### config.mk
export PLATFORM = asap7
export DESIGN_NAME = controller_flat
export DESIGN_NICKNAME = d
export VERILOG_FILES = /design/src/rtl/controller_pkg.sv /design/src/rtl/controller_if.sv /design/src/rtl/controller_decode.sv /design/src/rtl/controller.sv /design/src/flat_wrapper.sv
export SDC_FILE = /design/constraint.sdc
export NUM_CORES = 1
export LEC_CHECK = 0
export ABC_AREA = 1
export BUFFER_PORTS_ARGS = -buffer_cell BUFx2_ASAP7_75t_R
export CAP_MARGIN = 20
export CORE_ASPECT_RATIO = 1.1
export CORE_MARGIN = 1
export CORE_UTILIZATION = 50
export CORNER = TC
export CTS_CLUSTER_SIZE = 16
export DETAILED_ROUTE_END_ITERATION = 8
export GPL_TIMING_DRIVEN = 1
export PLACE_DENSITY = 0.77
export RECOVER_POWER = 100
export SLEW_MARGIN = 10
export SYNTH_ARGS = -nofsm -noshare
export SYNTH_HDL_FRONTEND = slang
export SYNTH_HIERARCHICAL = 1
export SYNTH_MINIMUM_KEEP_SIZE = 0
export SYNTH_SLANG_ARGS = --single-unit
### constraint.sdc
# times in ps, capacitances in fF
create_clock -name clk -period 150 [get_ports clk]
set_input_delay 0 -clock clk [delete_from_list [all_inputs] [get_ports clk]]
set_output_delay 0 -clock clk [all_outputs]
set_load 0.5 [all_outputs]
### src/rtl/controller_pkg.sv
// rtl/controller_pkg.sv - opcode constants, ALU class encoding and control bundle for the main decoder
package controller_pkg;

    localparam logic [6:0] OP_RTYPE  = 7'b0110011;
    localparam logic [6:0] OP_ITYPE  = 7'b0010011;
    localparam logic [6:0] OP_LOAD   = 7'b0000011;
    localparam logic [6:0] OP_STORE  = 7'b0100011;
    localparam logic [6:0] OP_BRANCH = 7'b1100011;
    localparam logic [6:0] OP_JAL    = 7'b1101111;
    localparam logic [6:0] OP_JALR   = 7'b1100111;

    typedef enum logic [1:0] {
        ALU_ADD    = 2'b00,
        ALU_BRANCH = 2'b01,
        ALU_RTYPE  = 2'b10,
        ALU_ITYPE  = 2'b11
    } alu_op_e;

    typedef struct packed {
        logic    alu_src;
        logic    mem2reg;
        logic    reg_write;
        logic    mem_read;
        logic    mem_write;
        logic    branch;
        logic    jump;
        alu_op_e alu_op;
    } ctrl_t;

    // A bubble carries no register or memory side effects.
    localparam ctrl_t CTRL_BUBBLE = '0;

    function automatic ctrl_t make_ctrl(input logic alu_src, input logic mem2reg,
                                        input logic reg_write, input logic mem_read,
                                        input logic mem_write, input logic branch,
                                        input logic jump, input alu_op_e alu_op);
        ctrl_t c;
        c.alu_src   = alu_src;
        c.mem2reg   = mem2reg;
        c.reg_write = reg_write;
        c.mem_read  = mem_read;
        c.mem_write = mem_write;
        c.branch    = branch;
        c.jump      = jump;
        c.alu_op    = alu_op;
        return c;
    endfunction

endpackage

### src/rtl/controller_if.sv
// rtl/controller_if.sv - decode request/control bundle interface (illegal present with CONTROLLER_ILLEGAL_EN)
interface controller_if;

    logic       stall;
    logic       flush;
    logic [6:0] opcode;
    logic       ALUSrc;
    logic       mem2Reg;
    logic       regWrite;
    logic       memRead;
    logic       memWrite;
    logic       branch;
    logic       jump;
    logic [1:0] ALUOp;
`ifdef CONTROLLER_ILLEGAL_EN
    logic       illegal;
`endif

    modport master (
        output stall, flush, opcode,
        input  ALUSrc, mem2Reg, regWrite, memRead, memWrite, branch, jump, ALUOp
`ifdef CONTROLLER_ILLEGAL_EN
        , input illegal
`endif
    );

    modport slave (
        input  stall, flush, opcode,
        output ALUSrc, mem2Reg, regWrite, memRead, memWrite, branch, jump, ALUOp
`ifdef CONTROLLER_ILLEGAL_EN
        , output illegal
`endif
    );

endinterface

### src/rtl/controller_decode.sv
// rtl/controller_decode.sv - combinational opcode to control bundle decode (CONTROLLER_ILLEGAL_EN adds illegal flag)
module controller_decode
    import controller_pkg::*;
(
    input  logic [6:0] opcode,
    output ctrl_t      ctrl
`ifdef CONTROLLER_ILLEGAL_EN
    , output logic     illegal
`endif
);

    // Map each supported opcode to its control row; anything else becomes a bubble.
    always_comb begin
        ctrl = CTRL_BUBBLE;
`ifdef CONTROLLER_ILLEGAL_EN
        illegal = 1'b0;
`endif
        case (opcode)
            OP_RTYPE:  ctrl = make_ctrl(1'b0, 1'b0, 1'b1, 1'b0, 1'b0, 1'b0, 1'b0, ALU_RTYPE);
            OP_ITYPE:  ctrl = make_ctrl(1'b1, 1'b0, 1'b1, 1'b0, 1'b0, 1'b0, 1'b0, ALU_ITYPE);
            OP_LOAD:   ctrl = make_ctrl(1'b1, 1'b1, 1'b1, 1'b1, 1'b0, 1'b0, 1'b0, ALU_ADD);
            OP_STORE:  ctrl = make_ctrl(1'b1, 1'b0, 1'b0, 1'b0, 1'b1, 1'b0, 1'b0, ALU_ADD);
            OP_BRANCH: ctrl = make_ctrl(1'b0, 1'b0, 1'b0, 1'b0, 1'b0, 1'b1, 1'b0, ALU_BRANCH);
            OP_JAL:    ctrl = make_ctrl(1'b0, 1'b0, 1'b1, 1'b0, 1'b0, 1'b0, 1'b1, ALU_ADD);
            OP_JALR:   ctrl = make_ctrl(1'b1, 1'b0, 1'b1, 1'b0, 1'b0, 1'b0, 1'b1, ALU_ADD);
            default: begin
                ctrl = CTRL_BUBBLE;
`ifdef CONTROLLER_ILLEGAL_EN
                illegal = 1'b1;
`endif
            end
        endcase
    end

endmodule

### src/rtl/controller.sv
// rtl/controller.sv - registered ID/EX control decode with reset/flush/stall priority (optional CONTROLLER_ILLEGAL_EN)
module controller
    import controller_pkg::*;
(
    input  logic        clk,
    input  logic        reset,
    controller_if.slave bus
);

    ctrl_t dec_ctrl;
    ctrl_t ctrl_q;
`ifdef CONTROLLER_ILLEGAL_EN
    logic  dec_illegal;
    logic  illegal_q;
`endif

    controller_decode u_decode (
        .opcode  (bus.opcode),
        .ctrl    (dec_ctrl)
`ifdef CONTROLLER_ILLEGAL_EN
        , .illegal (dec_illegal)
`endif
    );

    // ID/EX control register: reset beats flush beats stall beats a fresh decode.
    always_ff @(posedge clk) begin
        if (reset) begin
            ctrl_q <= CTRL_BUBBLE;
        end else if (bus.flush) begin
            ctrl_q <= CTRL_BUBBLE;
        end else if (!bus.stall) begin
            ctrl_q <= dec_ctrl;
        end
    end

`ifdef CONTROLLER_ILLEGAL_EN
    // Illegal flag travels alongside the control bundle with the same priority.
    always_ff @(posedge clk) begin
        if (reset) begin
            illegal_q <= 1'b0;
        end else if (bus.flush) begin
            illegal_q <= 1'b0;
        end else if (!bus.stall) begin
            illegal_q <= dec_illegal;
        end
    end

    assign bus.illegal = illegal_q;
`endif

    assign bus.ALUSrc   = ctrl_q.alu_src;
    assign bus.mem2Reg  = ctrl_q.mem2reg;
    assign bus.regWrite = ctrl_q.reg_write;
    assign bus.memRead  = ctrl_q.mem_read;
    assign bus.memWrite = ctrl_q.mem_write;
    assign bus.branch   = ctrl_q.branch;
    assign bus.jump     = ctrl_q.jump;
    assign bus.ALUOp    = ctrl_q.alu_op;

endmodule

### src/flat_wrapper.sv
// flat-port wrapper written by rule: the top's interface ports become plain ports
module controller_flat import controller_pkg::*;
  (clk, reset, bus_stall, bus_flush, bus_opcode, bus_ALUSrc, bus_mem2Reg, bus_regWrite, bus_memRead, bus_memWrite, bus_branch, bus_jump, bus_ALUOp);
  controller_if bus_i ();
  input  logic clk;
  input  logic reset;
  input wire logic [$bits(bus_i.stall)-1:0] bus_stall;
  input wire logic [$bits(bus_i.flush)-1:0] bus_flush;
  input wire logic [$bits(bus_i.opcode)-1:0] bus_opcode;
  output wire logic [$bits(bus_i.ALUSrc)-1:0] bus_ALUSrc;
  output wire logic [$bits(bus_i.mem2Reg)-1:0] bus_mem2Reg;
  output wire logic [$bits(bus_i.regWrite)-1:0] bus_regWrite;
  output wire logic [$bits(bus_i.memRead)-1:0] bus_memRead;
  output wire logic [$bits(bus_i.memWrite)-1:0] bus_memWrite;
  output wire logic [$bits(bus_i.branch)-1:0] bus_branch;
  output wire logic [$bits(bus_i.jump)-1:0] bus_jump;
  output wire logic [$bits(bus_i.ALUOp)-1:0] bus_ALUOp;
  assign bus_i.stall = bus_stall;
  assign bus_i.flush = bus_flush;
  assign bus_i.opcode = bus_opcode;
  assign bus_ALUSrc = bus_i.ALUSrc;
  assign bus_mem2Reg = bus_i.mem2Reg;
  assign bus_regWrite = bus_i.regWrite;
  assign bus_memRead = bus_i.memRead;
  assign bus_memWrite = bus_i.memWrite;
  assign bus_branch = bus_i.branch;
  assign bus_jump = bus_i.jump;
  assign bus_ALUOp = bus_i.ALUOp;
  controller u_core (.clk(clk), .reset(reset), .bus(bus_i));
endmodule
* Word-level counts from Yosys, hierarchy flattened
Index checks and enable logic that the tools add are counted. Widths: inputs -> output; s select.
Word-level totals: flip-flop bits (word level) 9, input port bits 11, output and inout port bits 9, logic and storage cells 17
Cells by class: equality and inequality tests 7, muxes and demuxes 1, reduce and logical (&&, ||, !) cells 1
Operator list (number):
- $pmux 9 s7 | 1
- $eq 7x7->1 const B | 3
- $eq 7x6->1 const B | 2
- $eq 7x2->1 const B | 1
- $eq 7x5->1 const B | 1
- $reduce_or 2->1 | 1

* Depth between registers and ports, before layout
Gate-level depths: netlist (run 1).
word-level depth 2, depth in mapped cells 7, gate-level depth less buffers 7

* Hierarchy
Netlist (run 1), hierarchy kept.
By module, submodules not included:
- controller | times used 1, cells an instance 50, area each 6.342 um2, sequential area each 2.624 um2
- controller_decode | times used 1, cells an instance 31, area each 2.814 um2, sequential area each 0.000 um2

* Worst setup path before layout (run 1)
No wires, ideal clock.
path type input to register, start point in bus_opcode[1], end point reg u_core.ctrl_q, in the netlist u_core/bus.mem2Reg, setup time 8.0 ps, arrival time 109.0 ps, required time 142.0 ps, slack 33.0 ps, cell stages on the path 7, path buffers 1, cells stage by stage NAND2x2 > INVx2 > NAND3x1 > NOR2x1 > BUFx2 > NAND2x1 > AOI21x1
RTL lines:
- from (decl) | RTL line flat_wrapper.sv:9 | input wire logic [$bits(bus_i.opcode)-1:0] bus_opcode;
- to (signal assigned) | RTL line controller.sv:32 | ctrl_q <= dec_ctrl;
- to (decl) | RTL line controller.sv:11 | ctrl_t ctrl_q;

* Worst setup path after layout (run 1)
start point reg u_core.ctrl_q, in the netlist u_core/bus.mem2Reg, end point out bus_mem2Reg
RTL lines:
- to (decl) | RTL line flat_wrapper.sv:11 | output wire logic [$bits(bus_i.mem2Reg)-1:0] bus_mem2Reg;
No word-level cell between the ends.

==> results of run 1 <==
-- metrics by stage --
stage | setup WS [ps] | hold slack (ps)
after global placement | 11.6 | 47.2
final | 24.7 | 1.39
after global routing | 18.2 | 4.49
after detailed placement | 10.8 | 47.6
after floorplan | 33.0 | 22.3
after CTS | 24.5 | 2.51
-- where the power goes --
group	switching, mW	total (mW)	internal (mW)
clock network	0.0262	0.0531	0.0269
registers	0.0000444	0.0713	0.0712
logic	0.0168	0.0244	0.00765
total	0.0430	0.149	0.106
-- worst max-delay path by stage --
stage / start / end / slack, ps
final: u_core/bus.mem2Reg$_SDFFE_PP0N_ / bus_mem2Reg / 25
after global placement: bus_opcode[4] / u_core/bus.ALUOp[0]$_SDFFE_PP0N_ / 12
after CTS: u_core/bus.ALUOp[0]$_SDFFE_PP0N_ / bus_ALUOp[0] / 25
after detailed placement: bus_opcode[4] / u_core/bus.ALUOp[0]$_SDFFE_PP0N_ / 11
after global routing: u_core/bus.ALUOp[0]$_SDFFE_PP0N_ / bus_ALUOp[0] / 18
after floorplan: bus_opcode[1] / u_core/bus.mem2Reg$_SDFFE_PP0N_ / 33
-- layout make-up --
type	instances	area, um2	share of cell area
tap	32	0.933	0.0816
sequential	9	2.62	0.230
timing repair buffer	19	1.39	0.121
clock buffer	4	0.292	0.0255
multi-input combinational	50	5.16	0.452
inverter	20	1.04	0.0906
-- cells in the final DEF (no fill, tap or decap) --
| master | instances |
|---|---|
| AND2x2 | 1 |
| INVx1 | 17 |
| BUFx2 | 23 |
| NAND2x1 | 22 |
| INVx4 | 1 |
| OAI21x1 | 3 |
| INVx2 | 1 |
| DFFHQNx1 | 9 |
| NAND3x1 | 2 |
| NAND2x2 | 4 |
| INVx8 | 1 |
| NOR2x2 | 1 |
| NOR2x1 | 8 |
| AOI21x1 | 9 |
-- registers in the layout (all words and copies together), names as in the netlist --
signal	count
u_core/bus.ALUOp	2
u_core/bus.ALUSrc	1
u_core/bus.branch	1
u_core/bus.mem2Reg	1
u_core/bus.memRead	1
u_core/bus.jump	1
u_core/bus.memWrite	1
u_core/bus.regWrite	1
-- layer usage --
layer / up-vias / routed length, um
M6: 0 / 0
M4: 10 / 17
M2: 269 / 41
M1: 276 / -
M3: 24 / 49
M7: - / 0
M5: 0 / 9
-- cells by family (layout without fill, tap and decap cells) --
family	Yosys count	after routing	share of synthesized area
and+or+nand+nor	38	38	0.411
buffers and inverters	22	43	0.150
AOI/OAI and AO/OA	12	12	0.153
DFF	9	9	0.287
-- worst register-to-register path, delay by kind of cell, from the launching register on --
family,cells,stage delay (ps)
AND/OR/NAND/NOR,1,11
buffers and inverters,1,15
flip-flops,1,50
AO/OA/AOI/OAI,1,14
==> flow_summary_export.csv, run 1 <==
group,metric,value,unit
setup_path,cp_slowest_cell,"DFFHQNx1",
clock_tree,cts_tree,"done",
grt,m3_usage,0.0832,
worst_hold_path,hold_depth,4,
setup_path,rrSetupSlack,49,ps
die,die-area,39.4,um2
setup_path,rr_startpoint,"u_core/bus.branch$_SDFFE_PP0N_",
placed_design,place_hpwl,108,um
grt,top_usage_layer,"M3",
grt,grt_usage,0.0470,
power_and_ir_drop,leakage,9.36,nW
yosys,yosysMostFrequentCell,"NAND2x1",
setup_path,critical_path.cell_chain,"INVx1 > BUFx2",
yosys,yosysUniqueCellTypes,15,
setup_path,critPathCaptureType,"primary output",
clock_tree,clk_pin_slew,20,ps
setup_path,timing.rr.end,"u_core/bus.branch$_SDFFE_PP0N_",
flow_run,maxCapViolCount,0,
die,die_y,6.49,um
grt,grt_max_degree,11,
setup_path,worstPathRequired,150,ps
sta,period_share,0.835,
power_and_ir_drop,p_total,0.149,mW
sta,slew_headroom,0.773,
clock_tree,cts_setup_buffers,0,
route,drt-wirelength-per-cell,0.873,um
route,detail_route.vias_per_cell,4.32,
layout,drive_gt1_frac,0.314,
clock_tree,cts.sinks,9,
grt,grt_util_m2,0.0818,
status,status,"finished, final reports clean",
yosys,ys_seq_elements,9,
die,die-width,6.08,um
setup_path,critPathKind,"register to primary output",
route,drt_iter0_drc,4,
grt,grt_pass1_vias,633,
yosys,netlist_area,9.16,um2
die,start_util,0.523,
die,ios,20,
layout,n_antenna_cell,0,
setup_path,worst-path-max-fanout,2,
sta,fin_tns_setup,0,ps
yosys,synth_nets,92,
route,drc,0,
sta,skew,0,ps
yosys,synthCells,81,
grt,overflow,0,
clock_tree,hold_buffers,0,
setup_path,arrival,125,ps
yosys,seq_area_frac_synth,0.287,
clock_tree,cts_resized,0,
route,totalWireLength,117,um
die,row_count,16,
worst_hold_path,hold_class,"primary input to register",
worst_hold_path,min_from,"bus_flush",
setup_path,critical_path.top_delay_family,"flip-flops",
yosys,ys.flop_type,"DFFHQNx1",
route,vias,579,
sta,rsz0062_at_grt,"no",
clock_tree,clockBufferDepth,2,
placed_design,port_buffers,19,
clock_tree,insertion_delay,40,ps
yosys,yosys.area.top_type_share,0.287,
sta,period_needed,125,ps
sta,slew_viol_final,0,
yosys,yosys_warnings,34,
route,ant_nets,0,
sta,tightest_slew,72.8,ps
setup_path,worst-path-buf-inv,2,
yosys,synth_common_cells,"22 x NAND2x1, 17 x INVx1, 9 x AOI21x1, 9 x DFFHQNx1, 8 x NOR2x1",
yosys,synth_area_per_cell,0.113,um2
layout,fillers,113,
layout,final_area,11.4,um2
worst_hold_path,min_delay_worst_endpoint,"u_core/bus.memRead$_SDFFE_PP0N_",
layout,stdcell_count,134,
sta,finalSetupViolCount,0,
placed_design,place_inst,130,
placed_design,place.gp.congestion,0.479,
placed_design,postPlaceCellArea,11.1,um2
sta,hold_violations,0,
power_and_ir_drop,p_per_area,13000,nW/um2
yosys,ys_top_cells_by_area,"DFFHQNx1 29%, NAND2x1 21%, AOI21x1 11%",
grt,grt_use_m4,0.0311,
route,dr.pass1.iters,2,
layout,fin_util,0.653,
yosys,post-synth-top-area-cell,"DFFHQNx1",
setup_path,worst-path-stages,2,
grt,grt_first_pass_wirelength,230,um
power_and_ir_drop,vdd_ir_drop_max,0.00424,V
die,core,17.5,um2
layout,fin_nets,114,
clock_tree,cts-htree-levels,1,
yosys,synthArstFlopShare,0,
setup_path,worstSetupStartpointType,"register",
clock_tree,cts-root-buf,"BUFx2",
sta,max_freq,7980,MHz
setup_path,slowest_delay,51,ps
layout,area_delta_synth_final,24.8,%
clock_tree,cts_buffers,3,
setup_path,r2r_cells,3,
(Power assumes the default switching activity.)
==> run 2: changes to the inputs <==
ABC_AREA = 0   (was 1)
CORE_AREA = 1 1 5.1 5.3   (was unset)
CORE_ASPECT_RATIO = unset   (was 1.1)
CORE_MARGIN = unset   (was 1)
CORE_UTILIZATION = unset   (was 50)
DIE_AREA = 0 0 6.1 6.3   (was unset)
PLACE_DENSITY = 0.72   (was 0.77)
clock period = 130 ps   (was 150 ps; I/O delays follow)
==> run 2 against run 1 <==
Compared with the run above: critical path depth is 4 higher; combinational power is 34% higher; synthesized cell count fell by 25%; worst hold slack gained 3.4 ps; area after synthesis shrank 21%; critical path type is now primary input to register; largest cell class unchanged.
==> flow_summary_export.csv, run 2 <==
group,metric,value,unit
clock_tree,cts.sinks,9,
setup_path,worstSetupStartpointType,"primary input",
power_and_ir_drop,leakage,9.14,nW
layout,area_delta_synth_final,38.8,%
setup_path,startpoint,"bus_opcode[6]",
clock_tree,insertion_delay,38,ps
route,totalWireLength,130,um
sta,period_share,0.976,
layout,most-common-layout-cells,"23 x BUFx2, 11 x INVx1, 10 x OA211x2",
clock_tree,cts_tree,"done",
clock_tree,cts_setup_buffers,0,
setup_path,slowest_delay,42,ps
route,drt-wirelength-per-cell,1.12,um
worst_hold_path,hold_class,"primary input to register",
setup_path,cp_slowest_cell,"AND5x2",
yosys,synth_nets,72,
grt,overflow,0,
grt,grt_usage,0.0483,
setup_path,worst-path-stages,6,
flow_run,maxCapViolCount,0,
layout,fin_util,0.613,
placed_design,port_buffers,19,
setup_path,arrival,153,ps
placed_design,place.gp.congestion,0.467,
grt,grt_util_m2,0.103,
power_and_ir_drop,vdd_ir_drop_max,0.00456,V
yosys,ys_seq_elements,9,
yosys,post-synth-top-area-cell,"DFFHQNx1",
yosys,synth_common_cells,"12 x INVx1, 10 x OA211x2, 9 x DFFHQNx1, 8 x OR2x2, 4 x AND3x1",
yosys,yosys.area.top_type_share,0.362,
power_and_ir_drop,p_per_area,17700,nW/um2
route,drt_iter0_drc,3,
clock_tree,clockBufferDepth,2,
yosys,yosysUniqueCellTypes,16,
clock_tree,clk_pin_slew,18,ps
yosys,ys_top_cells_by_area,"DFFHQNx1 36%, OA211x2 16%, OR2x2 9.7%",
setup_path,critPathCaptureType,"register",
yosys,synth_area_per_cell,0.119,um2
layout,drive_gt1_frac,0.698,
sta,period_needed,127,ps
grt,grt_first_pass_wirelength,229,um
setup_path,worst-path-max-fanout,4,
power_and_ir_drop,p_total,0.178,mW
die,row_count,15,
sta,tightest_slew,48.8,ps
die,die_y,6.30,um
yosys,synthCells,61,
sta,hold_violations,0,
yosys,seq_area_frac_synth,0.362,
die,die-area,38.4,um2
yosys,netlist_area,7.25,um2
setup_path,critical_path.top_delay_family,"simple AND/OR/NAND/NOR gates",
grt,m3_usage,0.0781,
die,die-width,6.10,um
clock_tree,hold_buffers,0,
route,vias,595,
sta,slew_viol_final,0,
sta,finalSetupViolCount,0,
setup_path,rr_startpoint,"u_core/bus.mem2Reg$_SDFFE_PP0N_",
layout,n_antenna_cell,0,
clock_tree,cts-root-buf,"BUFx2",
sta,max_freq,7880,MHz
yosys,yosys_warnings,34,
placed_design,place_hpwl,106,um
layout,final_common_cell,"BUFx2",
yosys,yosysMostFrequentCell,"INVx1",
layout,fin_nets,98,
die,start_util,0.442,
grt,top_usage_layer,"M2",
sta,skew,0,ps
grt,grt_max_degree,11,
setup_path,critPathKind,"primary input to register",
clock_tree,cts_resized,0,
setup_path,worst-path-buf-inv,2,
worst_hold_path,min_from,"bus_flush",
setup_path,r2r_cells,3,
sta,slew_headroom,0.848,
setup_path,critical_path.cell_chain,"BUFx2 > INVx8 > AND5x2 > AND3x2 > OR2x2 > OA211x2",
die,ios,20,
setup_path,worstPathRequired,156,ps
route,dr.pass1.iters,2,
yosys,synthArstFlopShare,0,
clock_tree,cts_buffers,3,
sta,rsz0062_at_grt,"no",
grt,grt_pass1_vias,556,
grt,grt_use_m4,0.0287,
status,status,"finished, final reports clean",
clock_tree,cts-htree-levels,1,
worst_hold_path,hold_depth,3,
yosys,ys.flop_type,"DFFHQNx1",
route,ant_nets,0,
die,core,16.4,um2
layout,largest_register_ffs,2,
route,detail_route.vias_per_cell,5.13,
route,drc,0,
-- run 2: cell types whose count changed after synthesis, moves of 3 or more --
cell,change
AND3x1,+4
AND3x2,+3
AOI21x1,-9
INVx1,-5
NAND2x1,-21
NAND2x2,-4
NOR2x1,-7
OA211x2,+10
OAI21x1,-3
OR2x2,+8
-- run 2: final cells by class --
type	instances	area, um2
multi-input combinational	35	3.70
timing repair buffer	23	1.74
fill	101	6.34
clock buffer	4	0.292
inverter	15	0.831
sequential	9	2.62
tap	30	0.875
-- run 2: worst register-to-register path, stage by stage (launching register included) --
cell and delay (ps):
DFFHQNx1 50, INVx1 13, AND2x2 20, OA21x2 20
-- run 2: power breakdown --
part | switching, mW | internal (mW)
clock network | 0.0288 | 0.0311
logic | 0.0152 | 0.0175
registers | 0.000566 | 0.0845
total | 0.0445 | 0.133
-- run 2: per-layer routing --
metal / routed length (um) / part of all wire
M5: 5 / 0.038
M2: 50 / 0.38
M7: 0 / 0
M6: 0 / 0
M4: 18 / 0.14
M3: 55 / 0.42
-- run 2: per-stage QoR --
stage,hold WS [ps],worst slack [ps],area (um2),setup TNS (ps),instances
finish,4.76,3.17,10.1,0,116
detailed placement,48.3,-42.6,9.80,-285,112
CTS,4.27,4.41,10.1,0,116
global placement,47.7,-40.5,9.80,-278,112
floorplan,24.6,-14.3,7.42,-29.4,61
global route,6.25,0.962,10.1,0,116
-- run 2: worst paths after layout --
check / to / slack [ps]
max: u_core/bus.memRead$_SDFFE_PP0N_ / 3
min: u_core/bus.mem2Reg$_SDFFE_PP0N_ / 5
max reg2reg: u_core/bus.mem2Reg$_SDFFE_PP0N_ / 19
min reg2reg: u_core/bus.branch$_SDFFE_PP0N_ / 75
-- run 2: kinds of logic after synthesis --
kind of cell,count (synthesis),share of synthesized area
simple gates,22,0.304
compound gates,13,0.207
flops,9,0.362
buf+inv,17,0.127
